**src/rtl/rxfifo_pkg.sv**
```systemverilog
// Shared definitions for the UART-RX FIFO controller: register offsets, FSM states,
// and the bit positions in the STATUS register.
package rxfifo_pkg;
  localparam logic [1:0] REG_DATA   = 2'd0;
  localparam logic [1:0] REG_STATUS = 2'd1;
  localparam logic [1:0] REG_CTRL   = 2'd2;

  typedef enum logic [1:0] {IDLE, RD_WAIT, RESP} state_e;

  localparam int ST_EMPTY     = 0;
  localparam int ST_FULL      = 1;
  localparam int ST_OVF       = 2;
  localparam int CTRL_FLUSH   = 0;
  localparam int CTRL_CLR_OVF = 1;
endpackage

```
**src/rtl/fifo_ptr_ctrl.sv**
```systemverilog
// FIFO write/read pointers with one extra wrap bit, plus the derived full, empty
// and occupancy values.
module fifo_ptr_ctrl #(
  parameter int ADDR_W = 8
) (
  input  logic              clk,
  input  logic              resetn,
  input  logic              push,
  input  logic              pop,
  input  logic              flush,
  output logic [ADDR_W:0]   wp,
  output logic [ADDR_W:0]   rp,
  output logic [ADDR_W:0]   count,
  output logic              full,
  output logic              empty
);
  localparam logic [ADDR_W:0] ONE = {{ADDR_W{1'b0}}, 1'b1};

  // flush and pop never coincide: the APB side runs only one access at a time
  always_ff @(posedge clk or negedge resetn) begin
    if (!resetn) begin
      wp <= '0;
      rp <= '0;
    end else begin
      if (push)       wp <= wp + ONE;
      if (flush)      rp <= wp;
      else if (pop)   rp <= rp + ONE;
    end
  end

  assign empty = (wp == rp);
  assign full  = (wp[ADDR_W] != rp[ADDR_W]) && (wp[ADDR_W-1:0] == rp[ADDR_W-1:0]);
  assign count = wp - rp;
endmodule

```
**src/rtl/apb_rxfifo_ctrl.sv**
```systemverilog
// APB slave and sequencer for the UART-RX -> block-RAM FIFO path. The DATA pop
// inserts wait states to cover the RAM's synchronous read latency.
module apb_rxfifo_ctrl
  import rxfifo_pkg::*;
#(
  parameter int ADDR_W = 8,
  parameter int DATA_W = 8,
  parameter int RD_LAT = 1
) (
  input  logic              clk,
  input  logic              resetn,
  input  logic              rx_valid,
  input  logic [DATA_W-1:0] rx_data,
  output logic [ADDR_W-1:0] ram_waddr,
  output logic [DATA_W:0]   ram_wdata,
  output logic              ram_we,
  output logic [ADDR_W-1:0] ram_raddr,
  output logic              ram_re,
  input  logic [DATA_W:0]   ram_rdata,
  input  logic              psel,
  input  logic              penable,
  input  logic              pwrite,
  input  logic [15:0]       paddr,
  input  logic [31:0]       pwdata,
  output logic [31:0]       prdata,
  output logic              pready,
  output logic              pslverr,
  output logic              irq_nempty
);
  localparam logic [ADDR_W+1:0] DEPTH = {2'b01, {ADDR_W{1'b0}}};

  state_e              state, state_nxt;
  logic [1:0]          lat_cnt;
  logic [ADDR_W:0]     wp, rp, count;
  logic                full, empty, pop, flush, clr_ovf;
  logic                push_q, ovf, accept, ram_re_c;
  logic [DATA_W-1:0]   wdata_q;
  logic [ADDR_W+1:0]   occ_nxt;
  logic [31:0]         status, rsp_data, prdata_q;
  logic                rsp_set, rsp_err, pready_q, pslverr_q, irq_q;
  logic [1:0]          idx;
  logic                setup;
  logic                unused_bits;

  fifo_ptr_ctrl #(.ADDR_W(ADDR_W)) u_ptr (
    .clk(clk), .resetn(resetn), .push(push_q), .pop(pop), .flush(flush),
    .wp(wp), .rp(rp), .count(count), .full(full), .empty(empty)
  );

  assign pop   = (state == RESP);
  assign idx   = paddr[3:2];
  assign setup = psel && !penable;

  // Occupancy seen by a new byte includes a write still in flight and a pop
  // retiring this cycle, so back-to-back strobes cannot overrun the RAM.
  assign occ_nxt = {1'b0, count} + (ADDR_W+2)'(push_q) - (ADDR_W+2)'(pop);
  assign accept  = rx_valid && (occ_nxt < DEPTH);

  always_comb begin
    status           = '0;
    status[31:16]    = 16'(count);
    status[ST_OVF]   = ovf;
    status[ST_FULL]  = full;
    status[ST_EMPTY] = empty;
  end

  always_comb begin
    state_nxt = state;
    ram_re_c  = 1'b0;
    flush     = 1'b0;
    clr_ovf   = 1'b0;
    rsp_set   = 1'b0;
    rsp_err   = 1'b0;
    rsp_data  = '0;
    unique case (state)
      IDLE: if (setup) begin
        rsp_set = 1'b1;
        unique case (idx)
          REG_DATA: begin
            if (pwrite || empty) rsp_err = 1'b1;
            else begin
              ram_re_c  = 1'b1;
              rsp_set   = 1'b0;
              state_nxt = RD_WAIT;
            end
          end
          REG_STATUS: if (!pwrite) rsp_data = status;
          REG_CTRL: if (pwrite) begin
            flush   = pwdata[CTRL_FLUSH];
            clr_ovf = pwdata[CTRL_CLR_OVF];
          end
          default: rsp_err = 1'b1;
        endcase
      end
      RD_WAIT: if (lat_cnt == 2'(RD_LAT-1)) state_nxt = RESP;
      RESP:    state_nxt = IDLE;
      default: state_nxt = IDLE;
    endcase
  end

  always_ff @(posedge clk or negedge resetn) begin
    if (!resetn) begin
      state     <= IDLE;
      lat_cnt   <= '0;
      pready_q  <= 1'b0;
      pslverr_q <= 1'b0;
      prdata_q  <= '0;
      push_q    <= 1'b0;
      wdata_q   <= '0;
      ovf       <= 1'b0;
      irq_q     <= 1'b0;
    end else begin
      state   <= state_nxt;
      lat_cnt <= (state == RD_WAIT) ? lat_cnt + 2'd1 : 2'd0;
      if (rsp_set) begin
        pready_q  <= 1'b1;
        pslverr_q <= rsp_err;
        prdata_q  <= rsp_data;
      end else if (state == RD_WAIT && state_nxt == RESP) begin
        pready_q  <= 1'b1;
        pslverr_q <= 1'b0;
        prdata_q  <= 32'(ram_rdata[DATA_W-1:0]);
      end else begin
        pready_q  <= 1'b0;
        pslverr_q <= 1'b0;
        prdata_q  <= '0;
      end
      push_q <= accept;
      if (accept) wdata_q <= rx_data;
      if (rx_valid && !accept) ovf <= 1'b1;
      else if (clr_ovf)        ovf <= 1'b0;
      irq_q <= !empty;
    end
  end

  assign ram_we     = push_q;
  assign ram_waddr  = wp[ADDR_W-1:0];
  assign ram_wdata  = {1'b0, wdata_q};
  assign ram_raddr  = rp[ADDR_W-1:0];
  // read enable is combinational off the setup phase; hold it low in reset
  assign ram_re     = ram_re_c && resetn;
  assign prdata     = prdata_q;
  assign pready     = pready_q;
  assign pslverr    = pslverr_q;
  assign irq_nempty = irq_q;

  assign unused_bits = ^{paddr[15:4], paddr[1:0], pwdata[31:2], ram_rdata[DATA_W]};
endmodule

```
**config.mk**
```make
export PLATFORM = ihp-sg13g2
export DESIGN_NAME = apb_rxfifo_ctrl
export DESIGN_NICKNAME = d
export VERILOG_FILES = /design/src/rtl/rxfifo_pkg.sv /design/src/rtl/fifo_ptr_ctrl.sv /design/src/rtl/apb_rxfifo_ctrl.sv
export SDC_FILE = /design/constraint.sdc
export NUM_CORES = 1
export LEC_CHECK = 0
export BUFFER_PORTS_ARGS = -buffer_cell sg13g2_buf_2
export CAP_MARGIN = 20
export CORE_UTILIZATION = 30
export DETAILED_ROUTE_END_ITERATION = 16
export GPL_TIMING_DRIVEN = 0
export PLACE_DENSITY = 0.62
export SLEW_MARGIN = 20
export SYNTH_ARGS = -nofsm -noshare
export SYNTH_HDL_FRONTEND = slang
export SYNTH_SLANG_ARGS = --single-unit
```
**constraint.sdc**
```tcl
create_clock -name clk -period 2.7 [get_ports clk]
set_input_delay 0.54 -clock clk [delete_from_list [all_inputs] [get_ports clk]]
set_output_delay 0.54 -clock clk [all_outputs]
set_load 0.1 [all_outputs]
```
==> metrics, run 1 <==
max-fanout violation count 0; Worst Skew 0.00561 ns; WL Metal3 4690 um; first-pass GRT wire length 16400 um; Worst Hold Slack 0.310 ns; Most used DFF post-synth dfrbpq_1; fraction of layout cells with a size suffix above 1 21.1%; Switching Power 0.685 mW; Worst Hold End lat_cnt[0]$_DFF_PN0_; Layout Nets 501; total wire length 10500 um; Ports 133; Reg-to-Reg Start u_ptr.wp[5]$_DFFE_PN0P_; Post-synth top cells dfrbpq_1 (52), buf_1 (36), nor2_1 (32); H-tree Lvls 3; CTS Buf Count 9; final slew viol count 0; crit-path max FO 8; R2R Setup Slk 0.31 ns; top cells by area, synth dfrbpq_1 (49%), xnor2_1 (5.6%), buf_1 (5.1%), nor2_1 (4.5%), mux2_1 (3.5%); largest net degree at the start of global routing 9; Clk pwr share 14.0%; Final Hold Viols 0; number of global-route vias before repair 2514; distinct cell type count of the synthesized netlist 35; class of the worst hold path register to register; Reg power frac 54.1%; FF+latch count, synth 52; mapped cell area 0.00517 mm^2; Clock Tree Buf Depth 2; Max IR drop VDD 0.00343 V; CP endpoint kind register; Post-Syn Instances 316; CP Data Required Time 2.83 ns; Worst-Margin Slew 0.544 ns; Initial Util 30.7%; post-synth top area share 49.2%; worst-path cell chain buf_2 -> buf_1 -> nand2b_1 -> a21o_1 -> nor3_1 -> a21o_1 -> a221oi_1 -> nor4_2 -> nor4_1 -> a221oi_1 -> buf_4 -> buf_1 -> mux2_1; PwrDens 345 mW/mm^2; First-pass DRT Iterations 4; Final Cycle Share 88.7%; max incr delay on CP 0.28 ns; RePlAce Congestion 0.523; RSZ-0062 raised after global routing no; Clock transition at path regs 0.05 ns; IO buf count 71; Clk Latency, worst-skew pair 0.24 ns; antenna cells 0; clock sinks 52; FMAX 0.418 GHz; Period minus WS final 2.39 ns; R2R cell count 13; Die ar. 0.0277 mm^2; WHS Path Cells 1; cell-internal power 1.45 mW; WL per Instance 24.4 um; Metal4 WL 116 um; Overflow after GRT 0; slowest CP cell nor4_2; reg2reg end wdata_q[7]$_DFFE_PN0P_; hold path start lat_cnt[0]$_DFF_PN0_; Multi-input gate area 0.00226 mm^2; die height 166 um; critical path class register to register; Leak 684 nW; outcome completed; Root Buffer buf_4; Final Setup Violations 0; Worst EP arrival 2.52 ns; cts repair resizes 0; FF/Latch Area 0.00255 mm^2; most common cell in the synthesized netlist dfrbpq_1; TritonCTS clock tree built; initial antenna violation count 0; Pwr Total 2.14 mW; Buffers & Inverters on Critical Path 4; critical path depth in cells 13; Final TNS setup 0 ns; delay-heaviest family, CP simple AND/OR/NAND/NOR gates; Routed Antenna Nets 0; Layout fillers 1117; 1st-iter DRT viols 118; Tap Count 0; area leader, netlist dfrbpq_1; max-capacitance violation count 0; synth warn 1; Avg Synthesized Cell Area 16.4 um^2; row count 34; Metal2 wire length 5710 um; Die X 166 um; vias 2366; Via density 5.48; GRT Util Overall 5.20%; CP startpoint kind register; Worst slew margin 78.3%; switch share 32.0%; placed wire-length estimate 8330 um; Comb pwr share 31.9%; # DRC 0; Layout area overhead 19.9%; area of the core 0.0168 mm^2; post-synthesis sequential area ratio 49.2%
-- flip-flops by register name, indices dropped and copies added (netlist names) --
name	cells
irq_nempty	1
lat_cnt	2
u_ptr.wp	9
ovf	1
u_ptr.rp	9
ram_we	1
pslverr	1
pready	1
wdata_q	8
prdata	17
state	2
-- how the worst max path moves through the flow --
stage	from	to	slack [ns]
floorplan	psel	ram_re	0.79
global placement	u_ptr.wp[1]$_DFFE_PN0P_	wdata_q[5]$_DFFE_PN0P_	0.40
detailed placement	u_ptr.wp[1]$_DFFE_PN0P_	wdata_q[5]$_DFFE_PN0P_	0.21
CTS	u_ptr.wp[1]$_DFFE_PN0P_	wdata_q[7]$_DFFE_PN0P_	0.20
global route	u_ptr.wp[5]$_DFFE_PN0P_	wdata_q[1]$_DFFE_PN0P_	0.04
finish	u_ptr.wp[5]$_DFFE_PN0P_	wdata_q[7]$_DFFE_PN0P_	0.31
-- power by group through the flow --
stage	sequential, mW	combinational, mW	clock, mW
global placement	1.17	0.669	0
floorplan	1.20	0.508	0
global route	1.16	0.732	0.346
CTS	1.16	0.678	0.311
finish	1.16	0.683	0.299
detailed placement	1.17	0.677	0
-- logic make-up after synthesis --
| group | Yosys count | synth area share, % |
|---|---|---|
| buf+inv | 51 | 6.95 |
| compound gates | 39 | 8.06 |
| simple gates | 130 | 22.7 |
| xor+xnor | 32 | 8.98 |
| other cells | 1 | 0.140 |
| flops | 52 | 49.2 |
| mux | 11 | 3.89 |
-- area by class of cell --
class | count | share of cell area (%)
flip-flops and latches | 52 | 41.1
plain buffers | 39 | 4.74
clock buffers | 9 | 2.11
clock inverters | 4 | 0.351
multi-input cells | 212 | 36.4
tie cells | 16 | 1.87
repair buffers | 88 | 12.4
inverters | 12 | 1.05
-- what timing repair did --
item                       in CTS  in global routing
setup buffers                   0                  2
setup endpoints to repair       0                  7
hold buffers                    0                  0
hold endpoints to repair        0                  0
-- metal layers --
layer | track usage, % | part of all wire [%]
Metal5 | 0 | 0.19
Metal4 | 0 | 1.1
Metal3 | 8.05 | 45
Metal2 | 13.4 | 54
-- cell usage in the layout, fill, tap and decap left out --
cell / instances
buf_1: 52
buf_4: 10
a21o_1: 5
nor2_1: 32
buf_2: 74
nand2b_1: 10
and3_1: 5
o21ai_1: 15
or2_1: 4
a21oi_1: 8
nand3b_1: 2
and2_1: 10
nand4_1: 7
nand3_1: 5
xnor2_1: 20
mux2_1: 10
a221oi_1: 6
nor3_1: 8
or2_2: 1
tielo: 16
a22oi_1: 4
nor2b_2: 1
nor4_2: 1
a21oi_2: 1
nor2b_1: 12
inv_1: 16
and4_1: 1
mux2_2: 1
dfrbpq_1: 52
xor2_1: 12
nor4_1: 6
nor2_2: 2
nand2_1: 20
or4_1: 2
or3_1: 1
-- worst register-to-register path, stage by stage, from the launching register on --
cell	delay, ns
dfrbpq_1	0.19
buf_2	0.07
buf_1	0.17
nand2b_1	0.17
a21o_1	0.20
nor3_1	0.13
a21o_1	0.17
a221oi_1	0.10
nor4_2	0.28
nor4_1	0.11
a221oi_1	0.14
buf_4	0.15
buf_1	0.20
mux2_1	0.21
-- through the flow --
| step | instances | util [%] | setup slack [ns] | instance area, um^2 |
|---|---|---|---|---|
| 3_3_place_gp | 402 | 35.2 | 0.401 | 5930 |
| 2_1_floorplan | 331 | - | 0.786 | 5280 |
| 6_report | 432 | 36.8 | 0.305 | 6200 |
| 4_1_cts | 430 | 36.7 | 0.198 | 6190 |
| 3_5_place_dp | 417 | 35.8 | 0.214 | 6030 |
| 5_1_grt | 432 | 36.8 | 0.0402 | 6200 |
No activity file was read; power rests on OpenSTA's default activity.
==> run 2, diff against run 1 <==
- CAP_MARGIN: 20 -> unset
- PLACE_DENSITY: 0.62 -> unset
- RECOVER_POWER: unset -> 25
==> metrics, run 2 (synthesis results as in run 1) <==
WL per Instance 24.3 um (was 24.4 um); First-pass DRT Iterations 4 (unchanged); GRT Util Overall 5.15% (was 5.20%); Overflow after GRT 0 (unchanged); number of global-route vias before repair 2443 (was 2514); Max IR drop VDD 0.00343 V (about the same); Clock Tree Buf Depth 2 (unchanged); Metal2 wire length 5920 um (was 5710 um); vias 2313 (was 2366); Final Cycle Share 89.7% (was 88.7%); area of the core 0.0168 mm^2 (unchanged); CP Data Required Time 2.82 ns (was 2.83 ns); Root Buffer buf_4 (unchanged); Final TNS setup 0 ns (unchanged); final worst slack 0.278 ns (was 0.305 ns); RSZ-0062 raised after global routing no (unchanged); RePlAce Congestion 0.511 (was 0.523); 1st-iter DRT viols 96 (was 118); reg2reg end wdata_q[3]$_DFFE_PN0P_ (was wdata_q[7]$_DFFE_PN0P_); Clock transition at path regs 0.05 ns (about the same); Routed Antenna Nets 0 (unchanged); first-pass GRT wire length 16200 um (was 16400 um); Metal4 WL 84 um (was 116 um); die height 166 um (unchanged); Worst-Margin Slew 0.504 ns (was 0.544 ns); antenna cells 0 (unchanged); class of the worst hold path register to register (unchanged); Worst Hold End prdata[2]$_DFF_PN0_ (was lat_cnt[0]$_DFF_PN0_); fraction of layout cells with a size suffix above 1 20.9% (was 21.1%); TritonCTS clock tree built (unchanged); row count 34 (unchanged); Reg-to-Reg Start u_ptr.wp[1]$_DFFE_PN0P_ (was u_ptr.wp[5]$_DFFE_PN0P_); Worst EP arrival 2.54 ns (was 2.52 ns); critical path class register to register (unchanged); clock sinks 52 (unchanged); Layout Utilization 36.7% (was 36.8%); Layout Nets 499 (was 501); highest-count cells in the layout ignoring fill and taps buf_2 (73), dfrbpq_1 (52), buf_1 (51) (was buf_2 (74), buf_1 (52), dfrbpq_1 (52)); Finished Cell Area 0.00619 mm^2 (was 0.00620 mm^2); IO buf count 71 (unchanged); Final Setup Violations 0 (unchanged); R2R Setup Slk 0.28 ns (was 0.31 ns); CP endpoint kind register (unchanged); FMAX 0.413 GHz (was 0.418 GHz); final slew viol count 0 (unchanged); post-placement cell area 0.00603 mm^2 (unchanged); largest net degree at the start of global routing 9 (unchanged); R2R cell count 11 (was 13); cts repair resizes 0 (unchanged); Via density 5.38 (was 5.48); Layout area overhead 19.6% (was 19.9%); Pwr Total 2.14 mW (about the same); placed wire-length estimate 8310 um (was 8330 um); Post-CTS Hold Fix Bufs 0 (unchanged); # DRC 0 (unchanged); PwrDens 346 mW/mm^2 (was 345 mW/mm^2); most common cell after layout, fill and taps aside buf_2 (unchanged); CP startpoint kind register (unchanged); total wire length 10400 um (was 10500 um); Leak 687 nW (was 684 nW); WHS Path Cells 2 (was 1); Period minus WS final 2.42 ns (was 2.39 ns); crit-path max FO 8 (unchanged); outcome completed (unchanged); max-capacitance violation count 0 (unchanged); initial antenna violation count 0 (unchanged); Initial Util 30.7% (unchanged); Post-CTS Setup Bufs 0 (unchanged); Die ar. 0.0277 mm^2 (unchanged); Worst slew margin 79.9% (was 78.3%); CTS Buf Count 9 (unchanged); H-tree Lvls 3 (unchanged); WL Metal3 4440 um (was 4690 um); hold path start ovf$_DFFE_PN0P_ (was lat_cnt[0]$_DFF_PN0_); Clk Latency, worst-skew pair 0.24 ns (about the same); max FFs per register 17 (unchanged); Tap Count 0 (unchanged); Ports 133 (unchanged); Die X 166 um (unchanged); Final Hold Viols 0 (unchanged); Worst Skew 0.0127 ns (was 0.00561 ns); DP Worst Slack 0.316 ns (was 0.214 ns); max-fanout violation count 0 (unchanged)
## run 2: where the power goes
part / internal (mW) / switching (mW)
Combinational: 0.215 / 0.467
Clock: 0.128 / 0.171
Sequential: 1.11 / 0.0509
Total: 1.45 / 0.689
## run 2: through the flow
step / std cells / hold WS (ns)
2_1_floorplan: 331 / 0.270
3_3_place_gp: 402 / 0.279
3_5_place_dp: 417 / 0.291
4_1_cts: 430 / 0.302
5_1_grt: 430 / 0.331
6_report: 430 / 0.304
## run 2: final cells by class
class                      instances  area, um^2
buffer                            39         294
clock buffer                       9         131
clock inverter                     4        21.8
fill                            1114       10700
inverter                          12        65.3
multi-input combinational        212        2260
sequential                        52        2550
tie                               16         116
timing repair buffer              86         753
## run 2: critical path, stage by stage, from the launching register on
cell and delay (ns):
dfrbpq_1 0.27, nand2b_1 0.10, a221oi_1 0.35, a21oi_2 0.22, nor2_2 0.11, xnor2_1 0.17
nand4_1 0.25, and3_1 0.15, a221oi_1 0.14, buf_4 0.14, buf_1 0.20, mux2_1 0.21
## run 2: metal layers
metal	global-route usage [%]	vias to the layer above	share of wire, %
Metal1	-	1284	-
Metal4	0	0	0.80
Metal5	0	-	0
Metal2	13.4	1008	57
Metal3	7.83	21	43
## run 2: worst max-delay path by stage
stage / startpoint / end / depth (start not counted)
after floorplan: psel / ram_re / 3
after global placement: u_ptr.wp[1]$_DFFE_PN0P_ / wdata_q[0]$_DFFE_PN0P_ / 10
after detailed placement: u_ptr.wp[5]$_DFFE_PN0P_ / wdata_q[3]$_DFFE_PN0P_ / 13
after CTS: u_ptr.wp[5]$_DFFE_PN0P_ / wdata_q[3]$_DFFE_PN0P_ / 13
after global routing: u_ptr.wp[5]$_DFFE_PN0P_ / wdata_q[3]$_DFFE_PN0P_ / 13
final: u_ptr.wp[1]$_DFFE_PN0P_ / wdata_q[3]$_DFFE_PN0P_ / 11
==> run 3, diff against run 2 <==
- CELL_PAD_IN_SITES_DETAIL_PLACEMENT: unset -> 0
- CELL_PAD_IN_SITES_GLOBAL_PLACEMENT: unset -> 2
- PLACE_DENSITY_LB_ADDON: unset -> 0.1
==> metrics, run 3 (synthesis results as in run 1) <==
Switching Power 0.701 mW (was 0.689 mW); PwrDens 346 mW/mm^2 (about the same); cell-internal power 1.45 mW (about the same); crit-path max FO 8 (unchanged); total wire length 11100 um (was 10400 um); Post-CTS Hold Fix Bufs 0 (unchanged); Final Cycle Share 89.1% (was 89.7%); CP startpoint kind register (unchanged); Period minus WS final 2.41 ns (was 2.42 ns); most common cell after layout, fill and taps aside buf_2 (unchanged); First-pass DRT Iterations 4 (unchanged); Final Hold Viols 0 (unchanged); # DRC 0 (unchanged); Ports 133 (unchanged); Routed Antenna Nets 0 (unchanged); CP Data Required Time 2.16 ns (was 2.82 ns); Clock Tree Buf Depth 2 (unchanged); vias 2332 (was 2313); critical path class register to primary output (was register to register); Reg power frac 53.6% (was 54.1%); RSZ-0062 raised after global routing no (unchanged); Initial Util 30.7% (unchanged); IO buf count 71 (unchanged); final slew viol count 0 (unchanged); Leak 682 nW (was 687 nW); largest net degree at the start of global routing 9 (unchanged); Layout area overhead 20.3% (was 19.6%); die height 166 um (unchanged); Via density 5.37 (was 5.38); number of global-route vias before repair 2648 (was 2443); Worst-Margin Slew 0.524 ns (was 0.504 ns); Overflow after GRT 0 (unchanged); class of the worst hold path register to register (unchanged); RePlAce Congestion 0.497 (was 0.511); Final TNS setup 0 ns (unchanged); Clk pwr share 14.5% (was 14.0%); Worst EP arrival 1.87 ns (was 2.54 ns); max-fanout violation count 0 (unchanged); Clock transition at path regs 0.05 ns (about the same); Finished Cell Area 0.00622 mm^2 (was 0.00619 mm^2); Worst Hold Slack 0.300 ns (was 0.304 ns); CTS Buf Count 9 (unchanged); H-tree Lvls 3 (unchanged); outcome completed (unchanged); FMAX 0.416 GHz (was 0.413 GHz); fraction of layout cells with a size suffix above 1 21.4% (was 20.9%); Max IR drop VDD 0.00233 V (was 0.00343 V); first-pass GRT wire length 17700 um (was 16200 um); Final Setup Violations 0 (unchanged); Comb pwr share 32.0% (was 31.9%); Worst Skew 0.00999 ns (was 0.0127 ns); Tap Count 0 (unchanged); initial antenna violation count 0 (unchanged); Clk Latency, worst-skew pair 0.24 ns (about the same); antenna cells 0 (unchanged); post-placement cell area 0.00603 mm^2 (about the same); WL per Instance 25.6 um (was 24.3 um); Die X 166 um (unchanged); 1st-iter DRT viols 80 (was 96); Layout Nets 503 (was 499); Die ar. 0.0277 mm^2 (unchanged); Layout fillers 1129 (was 1114); row count 34 (unchanged); max-capacitance violation count 0 (unchanged); Worst slew margin 79.1% (was 79.9%); Pwr Total 2.16 mW (was 2.14 mW); clock sinks 52 (unchanged); GRT Util Overall 5.62% (was 5.15%); switch share 32.5% (was 32.2%); Root Buffer buf_4 (unchanged); placed wire-length estimate 8870 um (was 8310 um); area of the core 0.0168 mm^2 (unchanged); max FFs per register 17 (unchanged); highest-count cells in the layout ignoring fill and taps buf_2 (75), buf_1 (53), dfrbpq_1 (52) (was buf_2 (73), dfrbpq_1 (52), buf_1 (51)); TritonCTS clock tree built (unchanged); CP endpoint kind primary output (was register)
run 3: timing repair:
item	CTS	global route
setup buffers	0	5
gates resized for setup	0	2
setup endpoints to repair	0	8
run 3: power groups by stage:
stage / Clock, mW / Sequential (mW) / Combinational (mW)
detailed placement: 0 / 1.17 / 0.687
global route: 0.359 / 1.16 / 0.748
finish: 0.312 / 1.15 / 0.689
global placement: 0 / 1.17 / 0.682
floorplan: 0 / 1.20 / 0.508
CTS: 0.332 / 1.16 / 0.688
run 3: layout make-up:
| type | instances | area, um^2 | area share (%) |
|---|---|---|---|
| plain buffers | 39 | 294 | 4.72 |
| clock buffers | 9 | 131 | 2.10 |
| clock inverters | 4 | 21.8 | 0.350 |
| inverters | 12 | 65.3 | 1.05 |
| multi-input cells | 212 | 2260 | 36.4 |
| flip-flops and latches | 52 | 2550 | 40.9 |
| tie cells | 16 | 116 | 1.87 |
| repair buffers | 90 | 786 | 12.6 |
run 3: path summary, 6_finish.rpt:
kind                                              start                 endpoint  slack [ns]  cells after the start
max in group asynchronous                        resetn     lat_cnt[0]$_DFF_PN0_        1.38                      4
worst min-delay path               lat_cnt[0]$_DFF_PN0_     lat_cnt[0]$_DFF_PN0_        0.30                      1
worst max-delay path            u_ptr.wp[5]$_DFFE_PN0P_                   ram_re        0.29                     10
worst max register to register  u_ptr.wp[5]$_DFFE_PN0P_   wdata_q[6]$_DFFE_PN0P_        0.34                     13
worst min register to register     lat_cnt[0]$_DFF_PN0_     lat_cnt[0]$_DFF_PN0_        0.30                      1
min in group asynchronous                        resetn  u_ptr.rp[7]$_DFFE_PN0P_        0.56                      1
run 3: per-layer routing:
| metal | share of wire, % | up-vias | wire length (um) | GRT usage [%] |
|---|---|---|---|---|
| Metal5 | 0 | - | 0 | 0 |
| Metal4 | 0.71 | 0 | 79 | 0 |
| Metal3 | 47 | 16 | 5210 | 9.19 |
| Metal2 | 52 | 1026 | 5820 | 13.8 |
| Metal1 | - | 1290 | - | - |
run 3: stage by stage:
stage | setup WS (ns) | utilization [%] | cells
after floorplan | 0.786 | - | 331
after global placement | 0.432 | 35.2 | 402
after detailed placement | 0.195 | 35.8 | 416
after CTS | 0.174 | 36.7 | 429
after global routing | 0.00585 | 37.0 | 434
final | 0.294 | 37.0 | 434
run 3: critical path: stages (launching register included):
cell and delay, ns:
dfrbpq_1 0.18, buf_2 0.08, buf_1 0.15, nor2b_1 0.17, nor2_1 0.11, nand4_1 0.06, or4_1 0.13, nor2_2 0.08
nor4_1 0.26, and3_1 0.19, buf_2 0.22
